==> src/rtl/reflex_pkg.sv <==
// Shared definitions for the reflex-trainer game sequencer.
// Provides the IDLE/GAME state encoding, the BCD digit width, a two-digit BCD
// struct and the default screen/ball geometry used by game_ctrl and
// ball_pos_lfsr.
package reflex_pkg;
  localparam int BCD_W      = 4;
  localparam int DEF_BALL_R = 16;
  localparam int DEF_H_MAX  = 640;
  localparam int DEF_V_MAX  = 480;

  typedef enum logic {
    ST_IDLE = 1'b0,
    ST_GAME = 1'b1
  } game_st_e;

  typedef struct packed {
    logic [BCD_W-1:0] ten;
    logic [BCD_W-1:0] one;
  } bcd2_t;
endpackage

==> src/rtl/ball_pos_lfsr.sv <==
// Pseudo-random ball placement.
// A 16-bit Fibonacci LFSR (taps 16,14,13,11) free-runs every cycle; its low
// bits are folded into the on-screen range so the whole ball stays visible.
// Ports:
//   clk_i     system clock
//   rst_i     synchronous active-high reset (LFSR <= LFSR_SEED)
//   next_x_o  candidate ball centre x from the current LFSR value
//   next_y_o  candidate ball centre y from the current LFSR value
module ball_pos_lfsr
  import reflex_pkg::*;
#(
  parameter int          BALL_R    = DEF_BALL_R,
  parameter int          H_MAX     = DEF_H_MAX,
  parameter int          V_MAX     = DEF_V_MAX,
  parameter logic [15:0] LFSR_SEED = 16'hACE1
) (
  input  logic       clk_i,
  input  logic       rst_i,
  output logic [9:0] next_x_o,
  output logic [9:0] next_y_o
);
  localparam logic [9:0] X_RNG = 10'(H_MAX - 2*BALL_R);
  localparam logic [9:0] Y_RNG = 10'(V_MAX - 2*BALL_R);
  localparam logic [9:0] OFS   = 10'(BALL_R);

  logic [15:0] lfsr_q;
  logic        fb;

  // Taps 16,14,13,11 in 1-based numbering are bits 15,13,12,10.
  assign fb = lfsr_q[15] ^ lfsr_q[13] ^ lfsr_q[12] ^ lfsr_q[10];

  always_ff @(posedge clk_i) begin
    if (rst_i) lfsr_q <= LFSR_SEED;
    else       lfsr_q <= {lfsr_q[14:0], fb};
  end

  // One conditional subtract is enough: the source field is below 2*range.
  function automatic logic [9:0] fold(input logic [9:0] v, input logic [9:0] r);
    return (v >= r) ? (v - r) : v;
  endfunction

  assign next_x_o = OFS + fold(lfsr_q[9:0], X_RNG);
  assign next_y_o = OFS + fold({1'b0, lfsr_q[8:0]}, Y_RNG);
endmodule

==> src/rtl/game_ctrl.sv <==
// Reflex-trainer game sequencer feeding the pixel generator.
// Owns the IDLE/GAME state, BCD countdown, BCD score, ball position and
// click/hit detection.
// Ports:
//   clk_25MHz, rst             clock, synchronous active-high reset
//   MOUSE_X_POS/MOUSE_Y_POS    cursor position
//   MOUSE_LEFT                 left button level (already synchronous)
//   start_hover                cursor is over the start button
//   game_state                 0=IDLE, 1=GAME
//   ball_x/ball_y              ball centre
//   time_ten/time_one          remaining seconds, BCD
//   score_ten/score_one        hits, BCD (saturates at 99)
//   new_best                   last round beat the stored best
// Optional feature macro: GAME_CTRL_BEST_SCORE_EN (best-score register and
// new_best star); when undefined new_best is tied low.
module game_ctrl
  import reflex_pkg::*;
#(
  parameter int          CLK_HZ    = 25_000_000,
  parameter int          GAME_SEC  = 30,
  parameter int          BALL_R    = DEF_BALL_R,
  parameter int          H_MAX     = DEF_H_MAX,
  parameter int          V_MAX     = DEF_V_MAX,
  parameter logic [15:0] LFSR_SEED = 16'hACE1
) (
  input  logic       clk_25MHz,
  input  logic       rst,
  input  logic [9:0] MOUSE_X_POS,
  input  logic [9:0] MOUSE_Y_POS,
  input  logic       MOUSE_LEFT,
  input  logic       start_hover,
  output logic       game_state,
  output logic [9:0] ball_x,
  output logic [9:0] ball_y,
  output logic [3:0] time_ten,
  output logic [3:0] time_one,
  output logic [3:0] score_ten,
  output logic [3:0] score_one,
  output logic       new_best
);
  localparam int              PS_W      = (CLK_HZ > 1) ? $clog2(CLK_HZ) : 1;
  localparam logic [PS_W-1:0] PS_LAST   = PS_W'(CLK_HZ - 1);
  localparam bcd2_t           TIME_INIT = '{ten: BCD_W'(GAME_SEC / 10), one: BCD_W'(GAME_SEC % 10)};
  localparam bcd2_t           TIME_ONE  = '{ten: 4'd0, one: 4'd1};
  localparam logic signed [10:0] R_S    = 11'(BALL_R);

  game_st_e        state_q;
  logic            left_q;
  logic [PS_W-1:0] presc_q;
  bcd2_t           time_q;
  bcd2_t           score_q;
  bcd2_t           score_d;
  logic [9:0]      ball_x_q;
  logic [9:0]      ball_y_q;
  logic [9:0]      next_x;
  logic [9:0]      next_y;
  logic            click;
  logic            sec_tick;
  logic            hit;
  logic signed [10:0] dx;
  logic signed [10:0] dy;

  function automatic bcd2_t bcd_inc_sat(input bcd2_t v);
    bcd2_t r;
    r = v;
    if (v.ten == 4'd9 && v.one == 4'd9) r = v;
    else if (v.one == 4'd9) begin
      r.one = 4'd0;
      r.ten = v.ten + 4'd1;
    end else r.one = v.one + 4'd1;
    return r;
  endfunction

  function automatic bcd2_t bcd_dec(input bcd2_t v);
    bcd2_t r;
    r = v;
    if (v.one == 4'd0) begin
      r.one = 4'd9;
      r.ten = v.ten - 4'd1;
    end else r.one = v.one - 4'd1;
    return r;
  endfunction

  function automatic logic in_box(input logic signed [10:0] d);
    return (d <= R_S) && (d >= -R_S);
  endfunction

  ball_pos_lfsr #(
    .BALL_R    (BALL_R),
    .H_MAX     (H_MAX),
    .V_MAX     (V_MAX),
    .LFSR_SEED (LFSR_SEED)
  ) u_pos (
    .clk_i    (clk_25MHz),
    .rst_i    (rst),
    .next_x_o (next_x),
    .next_y_o (next_y)
  );

  assign click    = MOUSE_LEFT & ~left_q;
  // Zero-extended 11-bit signed differences keep cursor-left-of-ball negative.
  assign dx       = $signed({1'b0, MOUSE_X_POS}) - $signed({1'b0, ball_x_q});
  assign dy       = $signed({1'b0, MOUSE_Y_POS}) - $signed({1'b0, ball_y_q});
  assign hit      = click && (state_q == ST_GAME) && in_box(dx) && in_box(dy);
  assign sec_tick = (state_q == ST_GAME) && (presc_q == PS_LAST);
  assign score_d  = hit ? bcd_inc_sat(score_q) : score_q;

`ifdef GAME_CTRL_BEST_SCORE_EN
  bcd2_t best_q;
  logic  new_best_q;
`endif

  always_ff @(posedge clk_25MHz) begin
    if (rst) begin
      state_q    <= ST_IDLE;
      left_q     <= 1'b0;
      presc_q    <= '0;
      time_q     <= TIME_INIT;
      score_q    <= '0;
      ball_x_q   <= 10'(H_MAX / 2);
      ball_y_q   <= 10'(V_MAX / 2);
`ifdef GAME_CTRL_BEST_SCORE_EN
      best_q     <= '0;
      new_best_q <= 1'b0;
`endif
    end else begin
      left_q <= MOUSE_LEFT;
      if (state_q == ST_IDLE) begin
        if (click && start_hover) begin
          state_q    <= ST_GAME;
          score_q    <= '0;
          time_q     <= TIME_INIT;
          presc_q    <= '0;
          ball_x_q   <= next_x;
          ball_y_q   <= next_y;
`ifdef GAME_CTRL_BEST_SCORE_EN
          new_best_q <= 1'b0;
`endif
        end
      end else begin
        score_q <= score_d;
        if (hit) begin
          ball_x_q <= next_x;
          ball_y_q <= next_y;
        end
        if (sec_tick) begin
          presc_q <= '0;
          time_q  <= bcd_dec(time_q);
          // A hit on the final tick is already folded into score_d.
          if (time_q == TIME_ONE) begin
            state_q <= ST_IDLE;
`ifdef GAME_CTRL_BEST_SCORE_EN
            if (8'(score_d) > 8'(best_q)) begin
              best_q     <= score_d;
              new_best_q <= 1'b1;
            end
`endif
          end
        end else begin
          presc_q <= presc_q + 1'b1;
        end
      end
    end
  end

  assign game_state = state_q;
  assign ball_x     = ball_x_q;
  assign ball_y     = ball_y_q;
  assign time_ten   = time_q.ten;
  assign time_one   = time_q.one;
  assign score_ten  = score_q.ten;
  assign score_one  = score_q.one;
`ifdef GAME_CTRL_BEST_SCORE_EN
  assign new_best   = new_best_q;
`else
  assign new_best   = 1'b0;
`endif
endmodule

==> config.mk <==
export PLATFORM = asap7
export DESIGN_NAME = game_ctrl
export DESIGN_NICKNAME = d
export VERILOG_FILES = /design/src/rtl/reflex_pkg.sv /design/src/rtl/ball_pos_lfsr.sv /design/src/rtl/game_ctrl.sv
export SDC_FILE = /design/constraint.sdc
export NUM_CORES = 1
export LEC_CHECK = 0
export ABC_AREA = 1
export BUFFER_PORTS_ARGS = -buffer_cell BUFx2_ASAP7_75t_R
export CORE_MARGIN = 1
export CORE_UTILIZATION = 50
export CORNER = BC
export DETAILED_ROUTE_END_ITERATION = 16
export HOLD_SLACK_MARGIN = 5.0
export PLACE_DENSITY = 0.71
export SYNTH_ARGS = -nofsm -noshare
export SYNTH_HDL_FRONTEND = slang
export SYNTH_SLANG_ARGS = --single-unit
==> constraint.sdc <==
# times in ps, capacitances in fF
create_clock -name clk_25MHz -period 746 [get_ports clk_25MHz]
set_clock_uncertainty 5 [all_clocks]
set_input_delay 37.3 -clock clk_25MHz [delete_from_list [all_inputs] [get_ports clk_25MHz]]
set_output_delay 37.3 -clock clk_25MHz [all_outputs]
set_load 2 [all_outputs]
== Word level (Yosys, flattened, before mapping) ==
Index checks and enable logic that the tools add are counted.
Storage, ports and cells
  bits in registers: 79
  bits of input ports: 24
Cells by class
  $add $sub $neg: 11
  magnitude comparators: 6
  eq/ne operators: 9
  multiplexer cells: 26
  bitwise logic cells: 5
  reductions and logical operators: 15
Operators by type and width (count)
  2-to-1 mux 10 bit: 8
  2-to-1 mux 25 bit: 3
  2-to-1 mux 8 bit: 7
  adder 25 x 1 -> 25 bit, second input constant: 1
  == test 25 bit, second input constant: 1
  >= comparator 11 x 5 -> 1 bit, second input constant: 2
  <= comparator 11 x 6 -> 1 bit, second input constant: 2
  subtractor 10 x 10 -> 11 bit: 2
  adder 5 x 10 -> 10 bit, first input constant: 2
  2-to-1 mux 4 bit: 4
  >= comparator 10 bit, second input constant: 1
  subtractor 10 bit, second input constant: 1
  subtractor 9 x 9 -> 10 bit, second input constant: 1
  >= comparator 9 bit, second input constant: 1
  adder 4 x 1 -> 4 bit, second input constant: 2
  == test 4 bit, second input constant: 2
  == test 8 x 1 -> 1 bit, second input constant: 1
  logical AND 1 bit: 8
  inequality test 2 x 1 -> 1 bit, second input constant: 4
  subtractor 4 x 1 -> 4 bit, second input constant: 2
  AND reduction 3 bit: 2
  zero test 4 bit: 1
  2-to-1 mux 1 bit: 4
  AND reduction 2 bit: 2
  other kinds (6): 8

== Logic depth before layout (Yosys ltp) ==
Gate-level depths: netlist (run 1).
  depth after elaboration: 7
  depth in mapped cells: 18
  mapped depth without buffers: 15

== By module ==
From an unflattened synthesis (run 1), not the netlist that was laid out.
Second synthesis, totals
  cell total of the unflattened synthesis: 729
  area, all modules: 84.462 um^2
Modules (own cells, without submodules)
  game_ctrl: times used 1, cells each 622, area an instance 70.655 um^2, seq. area each 18.371 um^2
  ball_pos_lfsr: times used 1, cells each 107, area an instance 13.807 um^2, seq. area each 4.666 um^2

== Least setup slack after synthesis (run 1) ==
OpenSTA, ideal clock, no wires.
  path type: reg-to-reg
  start: register ball_x_q[5] (netlist: ball_x[5])
  end: register ball_x_q[6] (netlist: ball_x[6])
  setup time: 13.5 ps
  arrival: 265.3 ps
  required time: 727.5 ps
  setup slack: 462.2 ps
  cell stages (with the launch flop): 15
  path through: DFFHQNx1 NAND2x1 NAND2x1 NOR2x1 AOI21x1 OAI21x1 XOR2x2 NOR2x1 NAND3x1 NOR2x1 NOR2x1 OAI21x1 BUFx12f NAND2x2 NAND3x2
On the way
  longest elaborated chain between the ends: 7
  elaborated cells between the ends (all ways): 8
  those cells by class: 1 x add/sub; 2 x order compare; 1 x eq/ne; 4 x reduce/logical
RTL lines
  start: declaration: line game_ctrl.sv:53  | logic [9:0] ball_x_q;
  start signal: assignment: line game_ctrl.sv:120  | ball_x_q <= 10'(H_MAX / 2);
  start signal: assignment: line game_ctrl.sv:134  | ball_x_q <= next_x;
  start signal: assignment: line game_ctrl.sv:143  | ball_x_q <= next_x;
  subtractor 10 x 10 -> 11 bit (*): line game_ctrl.sv:102  | assign dx = $signed({1'b0, MOUSE_X_POS}) - $signed({1'b0, ball_x_q});
  <= comparator 11 x 6 -> 1 bit / >= comparator 11 x 5 -> 1 bit (equally long branches): line game_ctrl.sv:85  | return (d <= R_S) && (d >= -R_S);
  logical AND 1 bit (*): line game_ctrl.sv:85
  logical AND 1 bit (*) (2 in series): line game_ctrl.sv:104  | assign hit = click && (state_q == ST_GAME) && in_box(dx) && in_box(dy);
  inequality test 2 x 1 -> 1 bit (no line) (*)
  AND reduction 2 bit (no line) (*)
Every way passes the cells marked *; elsewhere a longest branch is shown, timed or not.
A chain may end at the register's enable or synchronous reset.

== Worst setup path in the final report (run 1) ==
  start: register ball_x_q[3] (netlist: ball_x[3])
  end: register ball_y_q[4] (netlist: ball_y[4])
On the way
  longest elaborated chain between the ends: 7
  elaborated cells between the ends (all ways): 8
  those cells by class: 1 x add/sub; 2 x order compare; 1 x eq/ne; 4 x reduce/logical
RTL lines
  subtractor 10 x 10 -> 11 bit (*): line game_ctrl.sv:102
  <= comparator 11 x 6 -> 1 bit / >= comparator 11 x 5 -> 1 bit (equally long branches): line game_ctrl.sv:85
  logical AND 1 bit (*): line game_ctrl.sv:85
  logical AND 1 bit (*) (2 in series): line game_ctrl.sv:104
  inequality test 2 x 1 -> 1 bit (no line) (*)
  AND reduction 2 bit (no line) (*)
  end signal: assignment: line game_ctrl.sv:121  | ball_y_q <= 10'(V_MAX / 2);
  end signal: assignment: line game_ctrl.sv:135  | ball_y_q <= next_y;
  end signal: assignment: line game_ctrl.sv:144  | ball_y_q <= next_y;
  end: declaration: line game_ctrl.sv:54  | logic [9:0] ball_y_q;
Marks and branches as above.

==> results.md, run 1 <==
- The run finished with clean final reports.
- The remaining antenna violation count after routing is 0.
- The area of the mapped netlist is 77.9 µm².
- Setup violations remaining at the end of the flow were counted as 0.
- Registers are responsible for 40.2% of the overall power.
- The number of slew-limit violations in the final report is 0.
- After clock tree synthesis, the repair step resized 0 gates.
- Dividing the detail-routed via count by the number of cells gives 6.49.
- Net switching is 30.9% of the power.
- The first detailed-routing pass ran for 4 iterations.
- The aggregate negative setup slack is 0 ps.
- The top cell type by area accounts for 27.7% of the synthesized area.
- The HPWL after detailed placement is 1040 µm.
- The amount of wire on M3 after detailed routing is 660 µm.
- The count of mapped cells out of synthesis is 658.
- The type of the worst min-delay path is in2reg.
- The critical path starts at ball_x[3]$_SDFFE_PP0P_.
- The final layout contains routed wiring with a total length of 1310 µm.
- VDD sags by at most 1.51 mV.
- At the pin with the least slew margin, the transition time is 167 ps.
- The area enclosed by the die boundary is 210 µm².
- For this run, the top clock speed supported by timing is 2820 MHz.
- The maximum number of pins on one net before global-route repair is 41.
- The clock root buffer master is BUFx4.
- The analysis attributes to net switching a power of 0.000126 W.
- The number of global-route vias before repair is 5033.
- The total routing usage reported by global routing is 7.74%.
- The slack of the worst reg-to-reg path is 391 ps.
- During placement, the flow inserted port buffers numbering 59.
- At the placement stage, the worst setup path has a slack of 392 ps.
- The internal portion of the total power is 0.000280 W.
- The average wire per cell in the routed design is 1.64 µm.
- For the worst setup path, the data required time is 776 ps.
- The sequential cells in the finished layout cover a total of 21.6 µm².
- Ranked by instance count, the synthesized netlist is headed by INVx1 (98), NAND2x1 (90), DFFHQNx1 (74), NOR2x1 (63), OAI21x1 (35).
- The leading cell type by number of instances after synthesis is INVx1.
- The total power is 0.000406 W.
- The total area inside the core boundary comes to 151 µm².
- The biggest area contributor in the post-synthesis netlist is DFFHQNx1.
- After detailed placement, the design holds a cell count of 785.
- The worst register-to-register path begins at ball_x[3]$_SDFFE_PP0P_.
- Traced cell by cell, the critical path runs through XNOR2x1, NOR2x2, NAND2x2, AOI21x1, XOR2x2, AND3x1, NAND2x1, NOR2x1, OAI21x1, OAI21x1, NAND2x1, NAND3x1.
- The power density over the cells is 4790 nW/µm².
- The smallest setup slack after layout is 391 ps.
- For the worst flop-to-flop path, the logic depth is 12.
- The max-capacitance violation count is 0.
- The initial standard-cell utilization of the core is 51.6%.
- In the final routing, the length of wire on M2 measures 532 µm.
- In this run, synthesis produced a sequential element count of 74.
- The kind of critical path is reg2reg.
- The number of H-tree levels is 3.
- On the final layout, the worst hold slack is 11.5 ps.
- The register clock-pin slew on the reported worst setup and hold paths is 19 ps.
- The share of synthesized registers carrying an async set or reset is 0%.
- Compared with the post-synthesis result, the final layout area differs by 8.88%.
- The share of total power dissipated in the clock network is 31.5%.
- The fraction of final layout cells with drive strength greater than 1 is 28.1%.
- The arrival time reported for the critical path endpoint is 385 ps.
- The average cell area after synthesis is 0.118 µm².
- Once layout is complete, the cells apart from fillers number 801.
- The DRC violation count after routing is 0.
- On the critical path, the stage with the largest delay is an instance of OAI21x1.
- The startpoint identified for the worst hold timing path is MOUSE_LEFT.
- Setup repair after global routing left no endpoint under its margin.
- The worst register-to-register path ends at ball_y[4]$_SDFFE_PP1P_.
- The final hold violation count is 0.
- The worst setup path is captured at a register.
- The number of clock buffers inserted by TritonCTS is 9.
- Headroom to the max-slew limit came out at 47.8%.
- The leftover overflow at the end of global routing is 0.
- The number of rows in the core area is 45.
- The worst hold path terminates at left_q$_SDFF_PP0_.
- The delay contributed by the slowest stage of the critical path is 75 ps.
- In this run the static leakage power is 55.3 nW.
- The first global-routing pass estimated 2200 µm of wire.
- The die is 14.5 µm tall.
- The number of antenna cells inserted is 0.
- Summing all multi-input logic gate instances after layout gives 48.6 µm².
- After layout, the minimum clock period comes to 355 ps.
- In this run, the combinational gates consume 28.3% of the power.
- In this run the count of I/O pins placed on the die edge is 62.
- The peak fanout along the critical path is 17.
- For this block, the initial DRC count from the detailed router was 156.
- The maximum clock path buffer count is 2.
- The routability-driven placement congestion ratio is 0.562.
- After synthesis, the cell types taking the most area are DFFHQNx1 (28%), NAND2x1 (10%), NOR2x1 (7.1%).
- The number of fillers in the final layout is 815.
- The startpoint type of the worst setup path is a register.
- The count of cells along the worst hold path is 3.
- The sequential fraction of the synthesis area is 27.7%.
- The TritonCTS clock tree is done.
- The netlist uses 42 different library cells.
- The number of sinks on the clock net is 74.
- For this run, the number of Yosys warnings is 1.
- The worst path uses 47.6% of the clock period.
- The routed length on M4 is 82 µm.
- The clock latency on the worst-skew pair is 47 ps.
- The predominant post-synthesis flop cell is DFFHQNx1.
- Measured along the x axis, the die boundary spans 14.5 µm.
- The total via count in the routed design is 5197.
- The total number of nets in the final design is 732.
## power by group through the flow
stage                     logic, W  clock network, W  registers, W
final                     0.000115          0.000128      0.000163
after global routing      0.000120          0.000133      0.000163
after CTS                 0.000115          0.000129      0.000163
after detailed placement  0.000115                 0      0.000168
after global placement    0.000114                 0      0.000168
after floorplan           0.000106                 0      0.000166
## routing by layer
| layer | GRT usage, % | share of wire (%) |
|---|---|---|
| M7 | 0 | 0 |
| M6 | 0 | 0 |
| M5 | 1.79 | 2.7 |
| M4 | 1.94 | 6.3 |
| M3 | 16.3 | 50 |
| M2 | 17.2 | 41 |
## timing repair
item	CTS	global route
endpoints found under the hold margin	1	0
setup buffers	0	0
hold buffers	1	0
## cells in the final DEF, fill, tap and decap left out, types with 2 or more instances in the layout
cell type	count
AND5x1	5
XNOR2x2	13
XNOR2x1	4
INVx3	2
OR2x2	4
OA211x2	8
INVx2	10
BUFx12	4
AND2x2	29
AO32x1	4
NOR2x2	5
NAND3x1	16
AOI21x1	32
AO22x1	2
OR3x1	3
XOR2x2	27
NAND3x2	2
OAI21x1	35
BUFx4	9
AND4x1	6
BUFx2	60
NAND2x2	7
AO21x1	30
TIELOx1	2
OR4x1	8
NOR2x1	63
OA21x2	13
DFFHQNx1	74
AND3x1	30
NOR3x1	4
NAND2x1	90
INVx1	98
MAJx2	3
## logic make-up after synthesis
family,Yosys count,synth area share (%)
other,1,0.0562
buffers and inverters,134,9.79
AOI/OAI and AO/OA,127,17.8
DFF,74,27.7
and+or+nand+nor,273,34.5
adders and majority gates,4,0.768
xor gates and xnor gates,45,9.36
## stage by stage
step / utilization, % / instance area [µm²]
2_1_floorplan: - / 77.9
3_3_place_gp: 54.5 / 82.3
3_5_place_dp: 54.7 / 82.5
4_1_cts: 56.2 / 84.8
5_1_grt: 56.2 / 84.8
6_report: 56.2 / 84.8
## state kept, by name (all words and copies together), names as in the netlist
name          flops
u_pos.lfsr_q     16
left_q            1
time_one          4
presc_q          25
ball_x           10
game_state        1
ball_y            5
score_one         4
score_ten         4
time_ten          4
## layout make-up
class / instances / area share, %
clock inverter: 2 / 0.172
clock buffer: 13 / 2.43
multi-input combinational: 449 / 57.3
timing repair buffer: 62 / 5.54
tap: 90 / 3.10
inverter: 109 / 5.87
tie: 2 / 0.103
sequential: 74 / 25.5
## critical path: cells and delay by family, from the launching register on
family | cells | cell delay [ps]
AOI/OAI and AO/OA | 3 | 97
DFF | 1 | 68
xor gates and xnor gates | 2 | 59
and+or+nand+nor | 7 | 111
## worst max-delay path by stage
stage	end	depth (start not counted)
global route	ball_y[4]$_SDFFE_PP1P_	12
finish	ball_y[4]$_SDFFE_PP1P_	12
floorplan	ball_x[6]$_SDFFE_PP1P_	14
global placement	score_one[3]$_SDFFE_PP0P_	15
detailed placement	ball_x[1]$_SDFFE_PP0P_	15
CTS	ball_y[4]$_SDFFE_PP1P_	13
Note: power is estimated with default switching activity, not from simulation.
==> run 2, diff against run 1 <==
==> constraint.sdc (replaced) <==
# times in ps, capacitances in fF
create_clock -name clk_25MHz -period 334 [get_ports clk_25MHz]
set_clock_uncertainty 5 [all_clocks]
set_input_delay 16.7 -clock clk_25MHz [delete_from_list [all_inputs] [get_ports clk_25MHz]]
set_output_delay 16.7 -clock clk_25MHz [all_outputs]
set_load 2 [all_outputs]
==> run 2 against run 1 <==
Global-route usage rose by 0.22 points. Critical endpoint is now score_one[0]$_SDFFE_PP0P_. Sequential share of layout area fell by 0.10 points. Non-clock buffer count rose by 9.
==> results.md, run 2 (synthesis gave the netlist of run 1 again) <==
- Setup repair after global routing left no endpoint under its margin.
- In this run the critical register-to-register path is launched from ball_x[1]$_SDFFE_PP0P_.
- The slowest stage of the critical path belongs to the cell DFFHQNx1.
- The remaining max-slew budget at the tightest pin is 74.1%.
- The number of global-route vias before repair is 5145.
- The number of sinks on the clock net is 74.
- The HPWL after detailed placement is 1040 µm.
- The worst path uses 92.8% of the clock period.
- The clock latency on the worst-skew pair is 47 ps.
- The routed layout has 5226 vias.
- The worst hold path begins at rst.
- The power density over the cells is 10200 nW/µm².
- The kind of critical path is reg2reg.
- The die covers 210 µm².
- The number of antenna cells inserted is 0.
- The leftover overflow at the end of global routing is 0.
- In this run the number of H-tree levels came out at 3.
- The final hold violation count is 0.
- The remaining antenna violation count after routing is 0.
- The number of clock buffers added by TritonCTS is 9.
- The cell family contributing the most delay on the critical path is compound AO/OA/AOI/OAI gates.
- STA classifies the critical path startpoint as a register.
- The clock share of power is 28.5%.
- The switching portion of total power is 31.9%.
- The number of placed cells counting well taps is 791.
- The origin of the worst setup path is ball_x[1]$_SDFFE_PP0P_.
- Summed over all failing endpoints, the final setup total negative slack is 0 ps.
- The max-capacitance violation count is 0.
- The peak fanout along the critical path is 16.
- The final critical path time including I/O delays and setup is 310 ps.
- Once layout is complete, the cells apart from fillers number 811.
- Cell internal power was estimated by the tool at 0.000593 W.
- The buffers plus inverters on the worst setup path is 2.
- In the layout the commonest cells are INVx1 (98), NAND2x1 (90), DFFHQNx1 (74).
- Of the total power, combinational logic draws 29.8%.
- The first global-routing pass estimated 2250 µm of wire.
- Walking the worst path, the cells encountered are NOR2x1, OAI21x1, OAI21x1, OAI21x1, XNOR2x2, NAND3x1, INVx1, NAND3x1, AOI21x1, AOI21x1, BUFx3, OAI21x1, AOI21x1.
- The number of detailed-route iterations in the first pass is 4.
- The tightest hold margin is 12.2 ps.
- The flow ran to the end, and the final reports show no timing, DRC or antenna violations.
- The initial utilization of the core area, before any placement, comes to 51.6%.
- The clock root buffer master is BUFx4.
- STA puts the critical path data required time at 364 ps.
- The maximum frequency from static timing analysis is 3230 MHz.
- More flip-flops sit in one register than any other, and that register is presc_q.
- In this run the static leakage power is 55.3 nW.
- The post-place setup slack is 26.6 ps.
- The worst IR drop on VDD is 2.34 mV.
- The dominant cell type by count on the critical path is OAI21x1.
- On the worst path, the slowest cell contributes a delay of 62 ps.
- In the global route stage, overall resource usage came out at 7.96%.
- After detailed routing, the number of vias per cell comes to 6.44.
- The tightest min-delay check is of the in2reg type.
- At the pin with the least slew margin, the transition time is 82.7 ps.
- After detailed routing, the average wire length per cell comes to 1.61 µm.
- After floorplanning, the core was sized to cover 151 µm².
- From left edge to right edge, the die measures 14.5 µm.
- The number of slew-limit violations in the final report was 0.
- The maximum number of pins on one net before global-route repair is 29.
- The die span in y is 14.5 µm.
- The port buffer count is 59.
- The number of rows in the core area is 45.
- Setup violations remaining at the end of the flow were counted as 0.
- The clock passes through at most 2 buffers.
- After detailed routing, the total wire length is 1310 µm.
- The register clock-pin slew on the reported worst setup and hold paths is 18 ps.
- The I/O pin total is 62.
- The power dissipated by switching net loads is 0.000278 W.
- After the last flow step, the layout net total stands at 741.
- The endpoint kind of the worst setup timing path is a register.
- The detailed router's first-iteration violation count is 132.
- The most frequent standard cell in the layout excluding fill and tap cells is INVx1.
- The TritonCTS clock tree is done.
- The share of total power dissipated in sequential elements is 41.7%.
- The fraction of final layout cells with drive strength greater than 1 is 29.1%.
- The congestion estimate from routability-driven global placement came to 0.587.
- The DRC violation count after routing is 0.
- In the post-route analysis, the smallest setup slack over all paths is 24.1 ps.
- For the worst setup path, the data arrival time is 339 ps.
- The synthesis-to-finish area growth is 9.31%.
- The register with the most flip-flops in the layout has 25 of them.
-- run 2: final timing paths --
| check | endpoint | slack (ps) | cells after the start |
|---|---|---|---|
| max | score_one[0]$_SDFFE_PP0P_ | 24 | 13 |
| max reg2reg | score_one[0]$_SDFFE_PP0P_ | 24 | 13 |
| min reg2reg | u_pos.lfsr_q[15]$_SDFF_PP1_ | 23 | 1 |
| min | time_ten[1]$_SDFFE_PP1P_ | 12 | 4 |
-- run 2: stage by stage --
| step | total power (W) | area (µm²) | utilization, % |
|---|---|---|---|
| floorplan | 0.000606 | 77.9 | - |
| global placement | 0.000632 | 82.9 | 55.0 |
| detailed placement | 0.000634 | 82.9 | 55.0 |
| CTS | 0.000876 | 85.1 | 56.4 |
| global route | 0.000897 | 85.1 | 56.4 |
| finish | 0.000871 | 85.1 | 56.4 |
-- run 2: timing repair --
item | 4_1_cts | 5_1_grt
setup buffers | 0 | 0
resized for setup | 0 | 0
hold buffers | 4 | 0
hold endpoints to repair | 2 | 0
-- run 2: layer usage --
layer,vias to the layer above,global-route usage (%),routed length (µm),share of wire (%)
M6,0,0,0,0
M7,-,0,0,0
M1,2196,-,-,-
M2,2779,17.6,518,40
M5,0,2.50,39,3.0
M4,50,1.75,84,6.4
M3,201,16.7,661,51
-- run 2: power by group through the flow --
stage	Combinational [W]	Clock (W)	Sequential, W
after floorplan	0.000236	0	0.000370
after global placement	0.000256	0	0.000375
after detailed placement	0.000259	0	0.000375
after CTS	0.000261	0.000251	0.000364
after global routing	0.000271	0.000262	0.000364
final	0.000260	0.000248	0.000363
-- run 2: final cells by class --
cell class                      instances  area [µm²]
Clock buffer                           16        1.88
Sequential cell                        74        21.6
Tie cell                                2      0.0875
Fill cell                             812        65.8
Timing Repair Buffer                   71        5.35
Multi-Input combinational cell        449        48.6
Inverter                              109        4.97
Tap cell                               90        2.62
-- run 2: worst register-to-register path, delay by kind of cell, from the launching register on --
| family | cells | stage delay (ps) |
|---|---|---|
| compound gates | 7 | 108 |
| xor+xnor | 1 | 31 |
| buf+inv | 2 | 40 |
| flops | 1 | 62 |
| simple gates | 3 | 52 |
==> run 3, diff against run 2 <==
--- a/config.mk
+++ b/config.mk
@@ -5,7 +5,6 @@
 export SDC_FILE = /design/constraint.sdc
 export NUM_CORES = 1
 export LEC_CHECK = 0
-export ABC_AREA = 1
 export BUFFER_PORTS_ARGS = -buffer_cell BUFx2_ASAP7_75t_R
 export CORE_MARGIN = 1
 export CORE_UTILIZATION = 50
==> run 3 against run 2 <==
Cell area is 1.3% lower. Clock power is 28% higher. Clock-buffer cell count is 3 lower. Hold slack better by 0.059 ps. Synthesized area is 2.7% lower. Critical path depth is 3 lower. Register-to-register slack worse by 15 ps. Critical endpoint is now ball_x[5]$_SDFFE_PP0P_. Highest routed layer unchanged.
==> results.md, run 3 <==
- The run finished with clean final reports.
- The buffers plus inverters on the worst setup path is 1.
- The register with the most flip-flops in the layout has 25 of them.
- From left edge to right edge, the die measures 14.3 µm.
- The library cell occupying the most area in the post-synthesis netlist is DFFHQNx1.
- The cell count after synthesis came out at 623.
- The share of synthesized area in the top cell type comes to 28.5%.
- Data on the critical path arrives at its endpoint at 360 ps.
- The total routing usage reported by global routing is 8.45%.
- The leading cell type by number of instances after synthesis is DFFHQNx1.
- The fraction of final layout cells with drive strength greater than 1 is 38.7%.
- The sequential fraction of the synthesis area is 28.5%.
- The initial standard-cell utilization of the core is 50.9%.
- The port buffer count is 59.
- The clock reaches the later pin of the worst-skew pair after 48 ps.
- The die span in y is 14.3 µm.
- The number of failing setup endpoints in the final timing report is 0.
- The final critical path time including I/O delays and setup is 325 ps.
- In the synthesized netlist the dominant register cell turns out to be DFFHQNx1.
- The transition at the pin with the smallest max-transition slack is 113 ps.
- In this run switching power makes up 26.9% of total power.
- STA classifies the critical path startpoint as a register.
- After the last flow step, the layout net total stands at 699.
- The count of different cell masters after synthesis is 37.
- The worst pin sits at a relative slew slack of 64.8%.
- The cell family contributing the most delay on the critical path is compound AO/OA/AOI/OAI gates.
- Counting instances in the post-synthesis netlist gives the leading cell types as DFFHQNx1 (74), INVx1 (64), AO21x1 (48), OR3x1 (44), BUFx2 (40).
- After clock tree synthesis, the repair step resized 0 gates.
- In this design, the stage delay of the slowest critical-path cell is 49 ps.
- The floorplan has 45 rows.
- The tool flagged a number of max-cap violations equal to 0.
- The number of detailed-route iterations in the first pass is 4.
- For this run, asynchronously set or reset flops after synthesis account for 0%.
- The slack of the worst reg-to-reg path is 9 ps.
- The capturing point of the worst reg2reg path is ball_x[5]$_SDFFE_PP0P_.
- The number of fillers in the final layout is 768.
- The total routed wirelength is 1420 µm.
- The leakage power summed over all cells is 56.4 nW.
- Relative to the synthesized area, the layout overhead comes to 10.9%.
- The total internal power is 0.000638 W.
- Following the worst setup path forward leads to its endpoint at ball_x[5]$_SDFFE_PP0P_.
- Summing all flip-flop and latch instances after layout gives 21.6 µm².
- The DRC violation count after routing is 0.
- The average instance in the mapped netlist occupies 0.122 µm².
- The clock tree synthesis step divided the H-tree into 3 levels.
- Across the VDD grid, the largest voltage drop is 3.39 mV.
- For this run, the number of Yosys warnings is 1.
- The cell that appears most often on the critical path is AND5x1.
- TritonCTS built the clock tree.
- After floorplanning, the core was sized to cover 149 µm².
- The maximum number of pins on one net before global-route repair is 29.
- The average wire per cell in the routed design is 1.85 µm.
- 62 I/O pins were placed.
- The maximum frequency from static timing analysis is 3080 MHz.
- The top cell types in the final layout, fill and taps aside, are DFFHQNx1 (74), INVx1 (64), BUFx2 (64).
- The routability-driven placement congestion ratio is 0.563.
- The startpoint of the tightest hold check path is rst.
- The endpoint kind of the worst setup timing path is a register.
- The non-filler instance count after layout is 769.
- The slowest stage of the critical path is the DFFHQNx1 cell.
- The remaining antenna violation count after routing is 0.
- The most frequent standard cell in the layout excluding fill and tap cells is DFFHQNx1.
- The clock drives 74 sinks.
- For the worst flop-to-flop path, the logic depth is 10.
- Counting flops and latches in the post-synthesis netlist gives 74.
- For this design the total switching power over the nets is 0.000235 W.
- The final hold violation count came to 0.
- After the first detailed-routing iteration, the DRC count stood at 175.
- The maximum clock path buffer count is 2.
- The clock root buffer master is BUFx4.
- In this run, flip-flops and latches consume 41.1% of the power.
- The number of global-route vias before repair is 5332.
- Buffers inserted during clock tree synthesis total 9.
- For this run the aggregate overflow at the end of global routing stands at 0.
- The kind of critical path is reg2reg.
- The count of cell instances traversed by the critical path is 10.
- The startpoint of the lowest-slack register-to-register path is ball_x[1]$_SDFFE_PP0P_.
- The area of the multi-input gates is 48.4 µm².
- The origin of the worst setup path is ball_x[1]$_SDFFE_PP0P_.
- Combinational logic is responsible for 22.5% of the overall power.
- At the worst endpoint, the required time is 369 ps.
- Setup repair after global routing left no endpoint under its margin.
- The completed layout was analyzed and its total power is 0.000872 W.
- In this run, the clock network consumes 36.4% of the power.
- Of all nets on the critical path, the largest fanout is 16.
- The tightest min-delay check is of the in2reg type.
- The HPWL after detailed placement is 1100 µm.
- The first global-routing pass estimated 2360 µm of wire.
- After clock tree synthesis, the clock-pin slew on the worst setup and hold paths is 18 ps.
- The synthesized netlist occupies a cell area of 75.8 µm².
- 0 antenna diodes ended up in the layout.
- The tightest hold margin is 12.3 ps.
- The signal on the critical path passes through BUFx3, OA22x2, AO221x1, AO21x1, XNOR2x2, AND5x1, AND5x1, OA21x2, OR3x1, OA211x2.
- The number of placed cells counting well taps is 748.
- The total via count in the routed design is 5572.
- The post-route clock period utilization is 97.4%.
- Power spread over the standard cell area amounts to 10400 nW/µm².
- Ranked by flip-flop count, first place goes to presc_q.
- After synthesis, the cell types taking the most area are DFFHQNx1 (28%), AO21x1 (5.5%), OR3x1 (5.1%).
- The number of slew-limit violations in the final report was 0.
- The detailed-route vias per instance is 7.25.
- The die covers 205 µm².
run 3: worst min path at each step:
stage | to | cells after the start | slack [ps]
6_report | presc_q[16]$_SDFFE_PP0P_ | 3 | 12
5_1_grt | presc_q[16]$_SDFFE_PP0P_ | 3 | 13
4_1_cts | presc_q[16]$_SDFFE_PP0P_ | 3 | 13
3_3_place_gp | u_pos.lfsr_q[15]$_SDFF_PP1_ | 1 | 26
2_1_floorplan | left_q$_SDFF_PP0_ | 1 | 15
3_5_place_dp | u_pos.lfsr_q[15]$_SDFF_PP1_ | 1 | 27
run 3: metal layers:
layer  wire length, µm  vias to the layer above  track usage (%)
M1                   -                     2272                -
M2                 547                     2999             18.2
M3                 732                      259             18.1
M4                 106                       42             2.08
M5                  37                        0             2.37
M6                   0                        0                0
M7                   0                        -                0
run 3: worst register-to-register path: stages, from the launching register on:
cell	delay, ps
DFFHQNx1	49
BUFx3	24
OA22x2	20
AO221x1	25
AO21x1	22
XNOR2x2	23
AND5x1	27
AND5x1	43
OA21x2	41
OR3x1	19
OA211x2	19
run 3: through the flow:
step                instance area [µm²]  setup WS (ps)  util (%)  TNS, ps
detailed placement                 81.2           9.49      54.5        0
global route                       84.0           1.04      56.4        0
global placement                   81.2           12.9      54.5        0
CTS                                84.0           12.3      56.4        0
finish                             84.0           8.82      56.4        0
floorplan                          75.8          -2.72         -    -2.72
run 3: layout make-up:
type | count | share of cell area [%]
repair buffers | 80 | 7.22
multi-input cells | 443 | 57.6
well taps | 90 | 3.12
tie cells | 2 | 0.104
inverters | 64 | 3.33
clock buffers | 13 | 2.69
clock inverters | 3 | 0.295
flip-flops and latches | 74 | 25.7
run 3: cells by family (layout without fill, tap and decap cells):
kind of cell             after synthesis  count (layout)  share of synthesized area (%)
flip-flops                            74              74                           28.5
XOR/XNOR                              45              45                           9.52
AO/OA/AOI/OAI                        166             166                           25.4
adder cells (fa/ha/maj)                6               6                           1.14
AND/OR/NAND/NOR                      226             226                           27.7
buffers and inverters                105             160                           7.66
other                                  1               2                         0.0577
run 3: what timing repair did:
action,4_1_cts,5_1_grt
hold endpoints to repair,12,0
hold buffers,5,0
setup buffers,0,0
run 3: power groups by stage:
stage          combinational [W]  clock, W  sequential (W)
5_1_grt                 0.000204  0.000329        0.000359
4_1_cts                 0.000196  0.000319        0.000359
3_3_place_gp            0.000192         0        0.000371
2_1_floorplan           0.000173         0        0.000365
3_5_place_dp            0.000194         0        0.000371
6_report                0.000196  0.000318        0.000359
